**src/rtl/ddr_cmd_scheduler.sv**
```systemverilog
// ddr_cmd_scheduler
//   Arbitrates refresh, write and read commands towards a downstream DDR
//   command state machine. Owed refreshes win over data commands; writes
//   and reads share the remaining slots round-robin. Each command runs a
//   four-phase handshake (IDLE -> ISSUE -> ACKWAIT -> DONEWAIT) against
//   SM_IDLE, and every wait phase is guarded by a timeout.
//
// Ports
//   CLK, RESET                 clock, synchronous active-low reset
//   WR_REQ, WR_ROW/COL/BA      write request (level) and its address
//   RD_REQ, RD_ROW/COL/BA      read request (level) and its address
//   SM_IDLE                    downstream state machine is idle
//   WR_GNT, RD_GNT             one-cycle grant pulses
//   DONE                       one-cycle completion pulse
//   REF, WRITE, READ           command strobes (one-hot or all low)
//   ROW_OUT, COL_OUT, BA_OUT   address of the current data command
//   PEND_CNT                   number of refreshes owed
//   ERR_TOUT, ERR_OVF          sticky handshake-timeout / refresh-overflow
module ddr_cmd_scheduler #(
  parameter int TREFI    = 6400000,
  parameter int MAX_PEND = 8,
  parameter int TOUT     = 255
) (
  input  logic        CLK,
  input  logic        RESET,
  input  logic        WR_REQ,
  input  logic [14:0] WR_ROW,
  input  logic [9:0]  WR_COL,
  input  logic [2:0]  WR_BA,
  input  logic        RD_REQ,
  input  logic [14:0] RD_ROW,
  input  logic [9:0]  RD_COL,
  input  logic [2:0]  RD_BA,
  input  logic        SM_IDLE,
  output logic        WR_GNT,
  output logic        RD_GNT,
  output logic        DONE,
  output logic        REF,
  output logic        WRITE,
  output logic        READ,
  output logic [14:0] ROW_OUT,
  output logic [9:0]  COL_OUT,
  output logic [2:0]  BA_OUT,
  output logic [3:0]  PEND_CNT,
  output logic        ERR_TOUT,
  output logic        ERR_OVF
);

  localparam int TMR_W = (TREFI > 1) ? $clog2(TREFI) : 1;
  localparam int TO_W  = (TOUT > 1) ? $clog2(TOUT + 1) : 1;
  localparam logic [TMR_W-1:0] TMR_LAST = TMR_W'(TREFI - 1);
  localparam logic [TO_W-1:0]  TO_LAST  = TO_W'(TOUT - 1);
  localparam logic [3:0]       PEND_MAX = 4'(MAX_PEND);

  typedef enum logic [1:0] {
    ST_IDLE,
    ST_ISSUE,
    ST_ACKWAIT,
    ST_DONEWAIT
  } state_t;

  typedef enum logic [1:0] {
    CMD_REF,
    CMD_WR,
    CMD_RD
  } cmd_t;

  state_t            state_q, state_d;
  cmd_t              cmd_q, cmd_d;
  logic [TMR_W-1:0]  tmr_q, tmr_d;
  logic [TO_W-1:0]   tout_q, tout_d;
  logic [3:0]        pend_q, pend_d;
  logic              last_wr_q, last_wr_d;
  logic              wr_gnt_q, wr_gnt_d;
  logic              rd_gnt_q, rd_gnt_d;
  logic              done_q, done_d;
  logic              ref_q, ref_d;
  logic              write_q, write_d;
  logic              read_q, read_d;
  logic [14:0]       row_q, row_d;
  logic [9:0]        col_q, col_d;
  logic [2:0]        ba_q, ba_d;
  logic              err_tout_q, err_tout_d;
  logic              err_ovf_q, err_ovf_d;

  logic              wrap;
  logic              tout_hit;
  logic              ref_done;

  always_comb begin
    state_d    = state_q;
    cmd_d      = cmd_q;
    tout_d     = tout_q;
    last_wr_d  = last_wr_q;
    wr_gnt_d   = 1'b0;
    rd_gnt_d   = 1'b0;
    done_d     = 1'b0;
    row_d      = row_q;
    col_d      = col_q;
    ba_d       = ba_q;
    err_tout_d = err_tout_q;
    err_ovf_d  = err_ovf_q;
    pend_d     = pend_q;
    ref_done   = 1'b0;

    wrap     = (tmr_q == TMR_LAST);
    tmr_d    = wrap ? '0 : tmr_q + 1'b1;
    tout_hit = (tout_q == TO_LAST);

    case (state_q)
      ST_IDLE: begin
        if (SM_IDLE) begin
          if (pend_q != 4'd0) begin
            cmd_d   = CMD_REF;
            state_d = ST_ISSUE;
          end else if (WR_REQ && (!RD_REQ || !last_wr_q)) begin
            // On a tie the requester that was not granted last wins.
            cmd_d     = CMD_WR;
            state_d   = ST_ISSUE;
            wr_gnt_d  = 1'b1;
            last_wr_d = 1'b1;
            row_d     = WR_ROW;
            col_d     = WR_COL;
            ba_d      = WR_BA;
          end else if (RD_REQ) begin
            cmd_d     = CMD_RD;
            state_d   = ST_ISSUE;
            rd_gnt_d  = 1'b1;
            last_wr_d = 1'b0;
            row_d     = RD_ROW;
            col_d     = RD_COL;
            ba_d      = RD_BA;
          end
        end
      end
      ST_ISSUE: begin
        state_d = ST_ACKWAIT;
        tout_d  = '0;
      end
      ST_ACKWAIT: begin
        if (!SM_IDLE) begin
          state_d = ST_DONEWAIT;
          tout_d  = '0;
        end else if (tout_hit) begin
          state_d    = ST_IDLE;
          err_tout_d = 1'b1;
        end else begin
          tout_d = tout_q + 1'b1;
        end
      end
      ST_DONEWAIT: begin
        if (SM_IDLE) begin
          state_d  = ST_IDLE;
          done_d   = 1'b1;
          ref_done = (cmd_q == CMD_REF);
        end else if (tout_hit) begin
          // A timed-out refresh stays owed and is retried from IDLE.
          state_d    = ST_IDLE;
          err_tout_d = 1'b1;
        end else begin
          tout_d = tout_q + 1'b1;
        end
      end
      default: state_d = ST_IDLE;
    endcase

    // A wrap and a refresh completion in the same cycle cancel out.
    if (wrap && !ref_done) begin
      if (pend_q == PEND_MAX) begin
        err_ovf_d = 1'b1;
      end else begin
        pend_d = pend_q + 4'd1;
      end
    end else if (ref_done && !wrap) begin
      pend_d = pend_q - 4'd1;
    end

    // Strobes are high exactly while the FSM sits in ACKWAIT.
    ref_d   = (state_d == ST_ACKWAIT) && (cmd_d == CMD_REF);
    write_d = (state_d == ST_ACKWAIT) && (cmd_d == CMD_WR);
    read_d  = (state_d == ST_ACKWAIT) && (cmd_d == CMD_RD);
  end

  always_ff @(posedge CLK) begin
    if (!RESET) begin
      state_q    <= ST_IDLE;
      cmd_q      <= CMD_REF;
      tmr_q      <= '0;
      tout_q     <= '0;
      pend_q     <= 4'd0;
      last_wr_q  <= 1'b0;
      wr_gnt_q   <= 1'b0;
      rd_gnt_q   <= 1'b0;
      done_q     <= 1'b0;
      ref_q      <= 1'b0;
      write_q    <= 1'b0;
      read_q     <= 1'b0;
      row_q      <= '0;
      col_q      <= '0;
      ba_q       <= '0;
      err_tout_q <= 1'b0;
      err_ovf_q  <= 1'b0;
    end else begin
      state_q    <= state_d;
      cmd_q      <= cmd_d;
      tmr_q      <= tmr_d;
      tout_q     <= tout_d;
      pend_q     <= pend_d;
      last_wr_q  <= last_wr_d;
      wr_gnt_q   <= wr_gnt_d;
      rd_gnt_q   <= rd_gnt_d;
      done_q     <= done_d;
      ref_q      <= ref_d;
      write_q    <= write_d;
      read_q     <= read_d;
      row_q      <= row_d;
      col_q      <= col_d;
      ba_q       <= ba_d;
      err_tout_q <= err_tout_d;
      err_ovf_q  <= err_ovf_d;
    end
  end

  assign WR_GNT   = wr_gnt_q;
  assign RD_GNT   = rd_gnt_q;
  assign DONE     = done_q;
  assign REF      = ref_q;
  assign WRITE    = write_q;
  assign READ     = read_q;
  assign ROW_OUT  = row_q;
  assign COL_OUT  = col_q;
  assign BA_OUT   = ba_q;
  assign PEND_CNT = pend_q;
  assign ERR_TOUT = err_tout_q;
  assign ERR_OVF  = err_ovf_q;

endmodule

```
**config.mk**
```make
export PLATFORM = ihp-sg13g2
export DESIGN_NAME = ddr_cmd_scheduler
export DESIGN_NICKNAME = d
export VERILOG_FILES = /design/src/rtl/ddr_cmd_scheduler.sv
export SDC_FILE = /design/constraint.sdc
export NUM_CORES = 1
export LEC_CHECK = 0
export ABC_AREA = 1
export ABC_CLOCK_PERIOD_IN_PS = 3100
export BUFFER_PORTS_ARGS = -buffer_cell sg13g2_buf_2
export CAP_MARGIN = 5
export CORE_ASPECT_RATIO = 0.5
export CORE_UTILIZATION = 55
export CTS_BUF_LIST = sg13g2_buf_8
export CTS_CLUSTER_SIZE = 7
export DETAILED_ROUTE_END_ITERATION = 10
export PLACE_DENSITY_LB_ADDON = 0.15
export SETUP_SLACK_MARGIN = 0.1
export SLEW_MARGIN = 30
export SYNTH_ARGS = -nofsm -noshare
export SYNTH_HDL_FRONTEND = slang
export SYNTH_SLANG_ARGS = --single-unit
```
**constraint.sdc**
```tcl
create_clock -name CLK -period 3.1 [get_ports CLK]
set_clock_uncertainty 0.2 [all_clocks]
set_input_delay 0.155 -clock CLK [delete_from_list [all_inputs] [get_ports CLK]]
set_output_delay 0.155 -clock CLK [all_outputs]
set_load 0.02 [all_outputs]
```
==> impl_metrics.tcl, run 1 <==
set metrics [dict create \
    grt_pass1_wl_microns 28000 \
    n_fill_cell 407 \
    drtAntennaViolNets 0 \
    hold_violations 0 \
    detail_route.wl_per_cell_microns 25.3 \
    critPathCaptureType "flip-flop" \
    start_util_pct 57.3 \
    rrSetupSlack_ns 0.91 \
    status "finished, violations left" \
    routed-wl-metal4_microns 1770 \
    die_area_sq_mm 0.0218 \
    antenna_found_initial 0 \
    dp_hpwl_microns 9980 \
    worst-path-buf-inv 6 \
    gp_congestion 0.571 \
    numCtsBuffers 17 \
    drt_wl_total_microns 17700 \
    power.leakage_nw 219 \
    cpMostUsedCell "buf_1" \
    synth-seq-area-share_pct 54.9 \
    setup_viol 0 \
    crit_required_ns 3.00 \
    p_per_area_mw_per_mm2 252 \
    dp_slack_ns 1.16 \
    setup.worst_path.start_class "input port" \
    fin_crit_ns 2.21 \
    antenna_cells 0 \
    cts_buffer_depth 2 \
    coreArea_sq_mm 0.0118 \
    grt_pass1_vias 4041 \
    synth_seq_cells 76 \
    setup_ws_ns 0.893 \
    maxCapViolCount 0 \
    clk_latency_ns 0.23 \
    syn_inst 438 \
    vias 4057 \
    area_delta_synth_final_pct 42.5 \
    failed_checks "fanout limit" \
    critical_path_class "input port to flip-flop" \
    drt-vias-per-instance 5.80 \
    wl_metal3_microns 6830 \
    cpMaxStageDelayCell "dlygate4sd3_1" \
    path_cells "dlygate4sd3_1, buf_2, nand2_1, nand2_1, buf_1, buf_1, buf_1, nor2b_1, a21oi_1, dlygate4sd3_1, a21oi_1" \
    cts_tree "built" \
    clock_sinks 76 \
    netlist_area_sq_mm 0.00678 \
    path_max_fanout 8 \
    dp.cells 621 \
    drc 0 \
    tap_cells 0 \
    post_cts_resized 0 \
    postCtsSetupRepairBufs 0 \
    fin_crit_sh_pct 71.2 \
    wl_metal2_microns 9090 \
    ir_worst_vdd_mv 3.28 \
    port_buffers 100 \
    drv_slew 0 \
    grt_setup_unrepaired "no" \
    grt_max_degree 17 \
    max_stage_delay_ns 0.41 \
    io_pins 101 \
    timing.fmax_mhz 453 \
    arrival_ns 2.10 \
    yosys_warnings 1 \
    grt-ovfl-total 0 \
    drv_fanout 1 \
    total_power_mw 2.44 \
    layout-drive-gt1-share_pct 18.7 \
    die_h_microns 114 \
    hold_path.class "input port to flip-flop" \
    die_w_microns 192 \
    final_cell_count_no_fill 700 \
    clkTransAtPathRegs_ns 0.03 \
    root_buffer "buf_8" \
    drt_iter0_markers 358 \
    dr.pass1.iters 4 \
    tightest_slew_ns 0.352 \
    fin_setup_tns_ns 0 \
    ys_types 22 \
    relSlewSlack_pct 86.0 \
    htree_levels 4 \
    path_delay_family "buffers and inverters" \
    syn_area_per_cell_sq_um 15.5 \
    grt_usage_pct 11.6 \
    nets 759 \
    rows 20 \
]
-- flip-flops by register name, summed over array words and instances (netlist names), 2 cells and up --
register / count
tout_q: 8
tmr_q: 23
PEND_CNT: 4
ROW_OUT: 15
state_q: 2
COL_OUT: 10
BA_OUT: 3
cmd_q: 2
-- layout by cell type (no fill, tap or decap) --
| cell type | n |
|---|---|
| and4_1 | 1 |
| nand4_1 | 5 |
| inv_2 | 1 |
| nor2_2 | 4 |
| nor2b_1 | 38 |
| or2_1 | 1 |
| nor2_1 | 52 |
| a21oi_1 | 72 |
| dfrbpq_1 | 76 |
| buf_8 | 17 |
| dlygate4sd3_1 | 58 |
| tiehi | 76 |
| nor3_2 | 4 |
| and3_1 | 3 |
| xnor2_1 | 4 |
| o21ai_1 | 37 |
| buf_2 | 100 |
| nor3_1 | 38 |
| nand2_2 | 4 |
| nand3_1 | 13 |
| nand2_1 | 21 |
| buf_1 | 26 |
| inv_1 | 46 |
| nor2b_2 | 1 |
| and2_1 | 2 |
-- report_power, final --
group	switching, mW	internal (mW)
Sequential	0.0274	1.41
Clock	0.267	0.402
Combinational	0.181	0.150
Total	0.475	1.96
-- logic make-up after synthesis --
| kind of cell | Yosys count | share of synthesized area (%) |
|---|---|---|
| DFF | 76 | 54.9 |
| xor gates and xnor gates | 4 | 0.856 |
| and+or+nand+nor | 187 | 24.1 |
| other | 1 | 0.107 |
| AOI/OAI and AO/OA | 109 | 14.6 |
| buffers and inverters | 61 | 5.41 |
-- per-layer routing --
metal | up-vias | track usage, % | share of wire [%]
Metal1 | 1969 | - | -
Metal3 | 255 | 15.8 | 39
Metal4 | 2 | 1.45 | 10
Metal5 | - | 0 | 0.0057
Metal2 | 1831 | 31.4 | 51
-- worst reg2reg max path: stages, from the launching register on --
cell	delay (ns)
dfrbpq_1	0.22
nor3_1	0.17
nor2b_1	0.20
inv_1	0.09
nor3_1	0.30
buf_1	0.26
buf_1	0.22
buf_1	0.21
o21ai_1	0.11
a21oi_1	0.09
-- stage by stage --
stage	util (%)	instance area [sq um]	hold WS (ns)
after floorplan	-	7320	0.0547
after global placement	70.1	8290	0.0690
after detailed placement	70.1	8290	0.0806
after CTS	81.7	9660	0.00601
after global routing	81.7	9660	0.0150
final	81.7	9660	0.0178
-- path summary, 6_finish.rpt --
check                                              start                       end  cells past startpoint
worst max-delay path                              RD_REQ   ROW_OUT[8]$_SDFFE_PN0P_                     11
worst min register to register       tmr_q[0]$_SDFF_PP0_       tmr_q[0]$_SDFF_PP0_                      1
worst max register to register  PEND_CNT[0]$_SDFFE_PN0P_   COL_OUT[2]$_SDFFE_PN0P_                      9
worst min-delay path                          WR_ROW[12]  ROW_OUT[12]$_SDFFE_PN0P_                      4
-- Yosys cell counts (all sizes together) --
master | instances | area (sq um)
or2 | 1 | 9.07
nor2 | 56 | 421
nand4 | 5 | 54.4
buf | 18 | 131
nand2 | 25 | 196
nor2b | 39 | 357
tiehi | 1 | 7.26
inv | 43 | 236
and2 | 2 | 18.1
o21ai | 37 | 336
nor3 | 42 | 410
xnor2 | 4 | 58.1
nand3 | 13 | 118
dfrbpq | 76 | 3720
a21oi | 72 | 653
and3 | 3 | 38.1
and4 | 1 | 14.5
-- repair_timing --
| item | CTS | global route |
|---|---|---|
| setup endpoints to repair | 0 | 0 |
| hold buffers | 58 | 0 |
| hold endpoints to repair | 31 | 0 |
-- final cells by class --
type | instances | area [sq um] | share of cell area [%]
sequential | 76 | 3720 | 38.5
clock inverter | 4 | 21.8 | 0.225
multi-input combinational | 300 | 2680 | 27.8
inverter | 43 | 236 | 2.44
clock buffer | 17 | 401 | 4.15
tie | 76 | 552 | 5.71
timing repair buffer | 184 | 2040 | 21.1
Power figures use the tool's default switching activity.
==> inputs of run 2 (changes only) <==
Settings changed: ABC_AREA 1 to 0, ABC_CLOCK_PERIOD_IN_PS 3100 to 2200.
Clock period 3.1 ns to 2.2 ns, I/O delays scaled along.
==> impl_metrics.tcl, run 2 <==
set metrics [dict create \
    syn_inst 432 \
    synth-seq-area-share_pct 49.6 \
    hold_end "ROW_OUT[0]$_SDFFE_PN0P_" \
    die_area_sq_mm 0.0235 \
    drt_iter0_markers 238 \
    drtAntennaViolNets 0 \
    hold_path.class "input port to flip-flop" \
    synth.top_cells.by_area "dfrbpq_1 50%, mux2_1 7.7%, nor2_1 6.3%, nor3_1 4.5%, nor2b_1 3.6%" \
    wl_metal2_microns 9320 \
    fin_crit_sh_pct 87.7 \
    final-seq-area_sq_mm 0.00372 \
    multi_input_area_sq_mm 0.00329 \
    finalInstanceArea_sq_mm 0.0101 \
    timing.fmax_mhz 518 \
    clk_latency_ns 0.22 \
    detail_route.wl_per_cell_microns 24.8 \
    regToRegEndpoint "COL_OUT[2]$_SDFFE_PN0P_" \
    drt_wl_total_microns 16900 \
    worst-path-buf-inv 4 \
    r2r-start "PEND_CNT[1]$_SDFFE_PN0P_" \
    yosys-top-cells-count "76 x dfrbpq_1, 65 x nor2_1, 37 x nor3_1" \
    gp_congestion 0.444 \
    min_path_cells 4 \
    mostFrequentLayoutCell "buf_2" \
    postCtsSetupRepairBufs 0 \
    whs_ns 0.0453 \
    synth.most_common_cell "dfrbpq_1" \
    setup_viol 0 \
    antenna_cells 0 \
    grt_pass1_wl_microns 26200 \
    port_buffers 100 \
    p_per_area_mw_per_mm2 341 \
    largest_reg_flops 23 \
    top_register "tmr_q" \
    synth_flop_cell "dfrbpq_1" \
    hold_violations 0 \
    cts_tree "built" \
    io_pins 101 \
    nets 742 \
    max_stage_delay_ns 0.39 \
    status "finished, violations left" \
    dr.pass1.iters 4 \
    rows 21 \
    rrSetupSlack_ns 0.34 \
    clock_sinks 76 \
    dp.cells 602 \
    path_max_fanout 8 \
    setup.worst_path.start_class "input port" \
    n_fill_cell 495 \
    dp_hpwl_microns 10200 \
    critPathCaptureType "flip-flop" \
    grt_setup_unrepaired "no" \
    relSlewSlack_pct 82.7 \
    drv_slew 0 \
    numCtsBuffers 17 \
    critical_path_class "input port to flip-flop" \
    layout-drive-gt1-share_pct 19.9 \
    power.leakage_nw 268 \
    fin_crit_ns 1.93 \
    cpMostUsedCell "dlygate4sd3_1" \
    synth_seq_cells 76 \
    grt-ovfl-total 0 \
    ys_types 33 \
    total_power_mw 3.46 \
    failed_checks "fanout limit" \
    area_delta_synth_final_pct 35.2 \
    wl_metal3_microns 6860 \
    arrival_ns 1.83 \
    cts_buffer_depth 2 \
    start_util_pct 57.4 \
    synth_top_area_share_pct 49.6 \
    root_buffer "buf_8" \
    netlist_area_sq_mm 0.00751 \
    tightest_slew_ns 0.435 \
    drv_fanout 1 \
    cpMaxStageDelayCell "dlygate4sd3_1" \
    final_cell_count_no_fill 683 \
    placed_cell_area_sq_mm 0.00874 \
    yosysTopAreaCell "dfrbpq_1" \
    grt_max_degree 17 \
    grt_usage_pct 9.80 \
    die_h_microns 118 \
    grt_pass1_vias 3803 \
    maxCapViolCount 0 \
    syn_area_per_cell_sq_um 17.4 \
    ir_worst_vdd_mv 3.07 \
    die_w_microns 200 \
    htree_levels 4 \
    clkTransAtPathRegs_ns 0.03 \
    reg2reg_depth 6 \
    fin_setup_tns_ns 0 \
    drc 0 \
    tap_cells 0 \
    coreArea_sq_mm 0.0131 \
    antenna_found_initial 0 \
    vias 3732 \
    hold_start "RD_ROW[0]" \
    crit_required_ns 2.10 \
    drt-vias-per-instance 5.46 \
    final_cell_mix "100 x buf_2, 76 x dfrbpq_1, 76 x tiehi" \
    path_cells "dlygate4sd3_1, buf_2, and2_1, nor2_2, buf_1, mux2_1, dlygate4sd3_1, nor2_1, nor3_1" \
    routed-wl-metal4_microns 755 \
    yosys_warnings 1 \
    path_delay_family "buffers and inverters" \
]
run 2: cell count changes after synthesis, sizes merged, moves of 6 or more:
cell / before / now
a21oi: 72 / 7
mux2: 0 / 36
inv: 43 / 14
o21ai: 37 / 9
nor2: 56 / 75
buf: 18 / 32
and2: 2 / 15
xnor2: 4 / 16
xor2: 0 / 12
nor2b: 39 / 30
nor4: 0 / 7
nand2: 25 / 19
run 2: per-stage QoR:
stage / util, % / setup slack, ns
6_report: 77.6 / 0.271
3_5_place_dp: 66.9 / 0.483
2_1_floorplan: - / 0.804
4_1_cts: 77.6 / 0.198
5_1_grt: 77.6 / 0.208
3_3_place_gp: 66.9 / 0.565
run 2: logic make-up after synthesis:
logic type             synth area share (%)
XOR/XNOR                               5.41
other                                0.0967
AND/OR/NAND/NOR                        27.4
flip-flops                             49.6
multiplexers                           8.80
AO/OA/AOI/OAI                          2.22
buffers and inverters                  6.50
run 2: where the power goes:
group	internal, mW	switching (mW)	total, mW
Clock	0.567	0.371	0.938
Combinational	0.252	0.249	0.502
Sequential	1.98	0.0389	2.02
run 2: worst reg2reg max path, stage by stage, from the launching register on:
cell,delay [ns]
dfrbpq_1,0.23
nor4_2,0.23
nand4_1,0.38
buf_1,0.21
buf_1,0.16
nor2b_1,0.11
nor3_1,0.17
run 2: per-layer routing:
layer | part of all wire [%] | vias up | GRT usage (%)
Metal1 | - | 1921 | -
Metal2 | 55 | 1694 | 26.7
Metal4 | 4.5 | 0 | 0.416
Metal5 | 0 | - | 0
Metal3 | 40 | 117 | 13.6
run 2: worst max-delay path by stage:
stage,from,to,slack (ns),depth (start not counted)
global placement,PEND_CNT[1]$_SDFFE_PN0P_,COL_OUT[9]$_SDFFE_PN0P_,0.56,6
finish,RD_REQ,ROW_OUT[3]$_SDFFE_PN0P_,0.27,9
detailed placement,PEND_CNT[1]$_SDFFE_PN0P_,ROW_OUT[13]$_SDFFE_PN0P_,0.48,6
floorplan,tmr_q[0]$_SDFF_PP0_,PEND_CNT[3]$_SDFFE_PN0P_,0.80,7
CTS,RD_REQ,ROW_OUT[7]$_SDFFE_PN0P_,0.20,9
global route,RD_REQ,ROW_OUT[3]$_SDFFE_PN0P_,0.21,9
run 2: final cells by class:
class	count	share of cell area, %
tie cells	76	5.44
repair buffers	187	20.5
inverters	14	0.751
clock inverters	4	0.215
multi-input cells	309	32.4
flip-flops and latches	76	36.7
clock buffers	17	3.95
run 2: repair_timing:
action	CTS	global route
hold buffers	60	0
endpoints found under the hold margin	36	0
gates resized for setup	0	1
setup endpoints to repair	0	10
==> inputs of run 3 (changes only) <==
Settings changed: GPL_TIMING_DRIVEN set to 0, PLACE_DENSITY set to 0.82, PLACE_DENSITY_LB_ADDON 0.15 to unset.
==> impl_metrics.tcl, run 3 (synthesis results as in run 2) <==
set metrics [dict create \
    layout-drive-gt1-share_pct 22.7 \
    max_stage_delay_ns 0.41 \
    drt-vias-per-instance 5.95 \
    drt_iter0_markers 405 \
    timing.fmax_mhz 495 \
    p_per_area_mw_per_mm2 337 \
    regToRegEndpoint "COL_OUT[6]$_SDFFE_PN0P_" \
    die_area_sq_mm 0.0235 \
    grt_pass1_vias 4147 \
    grt-ovfl-total 0 \
    htree_levels 4 \
    hold_path.class "flip-flop to flip-flop" \
    grt_max_degree 17 \
    hold_violations 0 \
    drt_wl_total_microns 20600 \
    fin_crit_sh_pct 91.7 \
    mostFrequentLayoutCell "buf_2" \
    grt_pass1_wl_microns 30100 \
    reg2reg_depth 9 \
    port_buffers 99 \
    drv_fanout 1 \
    top_register "tmr_q" \
    largest_reg_flops 23 \
    utilization_pct 80.5 \
    min_path_cells 2 \
    path_max_fanout 8 \
    hold_start "ERR_OVF$_SDFFE_PN0P_" \
    setup.worst_path.start_class "input port" \
    maxCapViolCount 0 \
    critPathCaptureType "flip-flop" \
    drv_slew 0 \
    io_pins 101 \
    cts_buffer_depth 2 \
    rrSetupSlack_ns 0.25 \
    grt_setup_unrepaired "no" \
    tightest_slew_ns 0.348 \
    coreArea_sq_mm 0.0131 \
    setup_viol 0 \
    root_buffer "buf_8" \
    die_h_microns 118 \
    fin_crit_ns 2.02 \
    ir_worst_vdd_mv 7.35 \
    nets 767 \
    vias 4214 \
    detail_route.wl_per_cell_microns 29.0 \
    tap_cells 0 \
    r2r-start "PEND_CNT[0]$_SDFFE_PN0P_" \
    dp_slack_ns 0.406 \
    dr.pass1.iters 5 \
    path_cells "dlygate4sd3_1, buf_2, and2_1, nor2_2, buf_2, buf_2, buf_2, mux2_1, dlygate4sd3_1, nor2_1, nor3_1" \
    status "finished, violations left" \
    clk_latency_ns 0.23 \
    rows 21 \
    crit_required_ns 2.11 \
    die_w_microns 200 \
    cts_tree "built" \
    path_delay_family "buffers and inverters" \
    worst-path-buf-inv 6 \
    hold_end "ERR_OVF$_SDFFE_PN0P_" \
    arrival_ns 1.93 \
    grt_usage_pct 11.4 \
    clkTransAtPathRegs_ns 0.03 \
    cpMostUsedCell "buf_2" \
    drtAntennaViolNets 0 \
    start_util_pct 57.4 \
    dp_hpwl_microns 10800 \
    clock_sinks 76 \
    antenna_found_initial 0 \
    cpMaxStageDelayCell "dlygate4sd3_1" \
    gp_congestion 0.436 \
    relSlewSlack_pct 86.1 \
    power.leakage_nw 259 \
    numCtsBuffers 17 \
    setup_ws_ns 0.182 \
    failed_checks "fanout limit" \
    final_cell_mix "114 x buf_2, 76 x dfrbpq_1, 76 x tiehi" \
    critical_path_class "input port to flip-flop" \
    fin_setup_tns_ns 0 \
    area_delta_synth_final_pct 40.1 \
    drc 0 \
    antenna_cells 0 \
]
-- run 3: cell count changes in the layout (fill, tap and decap cells not counted), sizes merged --
cell and change:
buf +24, dlygate4sd3 +1
-- run 3: worst max-delay path by stage --
stage | depth (start not counted) | end | startpoint
6_report | 11 | ROW_OUT[8]$_SDFFE_PN0P_ | RD_REQ
5_1_grt | 11 | ROW_OUT[13]$_SDFFE_PN0P_ | RD_REQ
4_1_cts | 11 | ROW_OUT[8]$_SDFFE_PN0P_ | RD_REQ
3_5_place_dp | 10 | ROW_OUT[14]$_SDFFE_PN0P_ | RD_REQ
3_3_place_gp | 7 | PEND_CNT[0]$_SDFFE_PN0P_ | tmr_q[0]$_SDFF_PP0_
2_1_floorplan | 7 | PEND_CNT[3]$_SDFFE_PN0P_ | tmr_q[0]$_SDFF_PP0_
-- run 3: stage by stage --
step           total power, mW  hold WS [ns]  std cells  cell area, sq um
2_1_floorplan             2.29       0.00377        507              8050
3_3_place_gp              2.42        0.0750        606              8950
3_5_place_dp              2.45        0.0796        626              9090
4_1_cts                   3.46        0.0877        708             10500
5_1_grt                   3.66         0.116        708             10500
6_report                  3.55        0.0834        708             10500
-- run 3: area by class of cell --
cell class              count  area [sq um]
tie cells                  76           552
repair buffers            180          2040
clock buffers              17           401
clock inverters             4          21.8
multi-input cells         309          3290
fillers                   445          2550
plain buffers              32           412
inverters                  14          76.2
flip-flops and latches     76          3720
-- run 3: layer usage --
metal / vias up / routed length [microns] / track usage, %
Metal5: - / 16 / 0
Metal1: 1970 / - / -
Metal2: 1954 / 10400 / 29.8
Metal4: 6 / 2220 / 2.49
Metal3: 284 / 7940 / 15.3
-- run 3: worst register-to-register path, stage by stage, from the launching register on --
cell      delay, ns
dfrbpq_1       0.19
buf_8          0.08
buf_1          0.13
nor4_2         0.29
nand4_1        0.17
buf_2          0.14
buf_2          0.10
buf_1          0.15
nor2b_1        0.13
nor3_1         0.20
-- run 3: where the power goes --
part	switching, mW	total, mW	internal [mW]
Combinational	0.293	0.567	0.274
Sequential	0.0381	2.02	1.98
Clock	0.394	0.962	0.567
-- run 3: what timing repair did --
item,CTS,global route
hold buffers,61,0
setup buffers,0,0
resized for setup,0,3
setup endpoints to repair,0,24
endpoints found under the hold margin,42,0
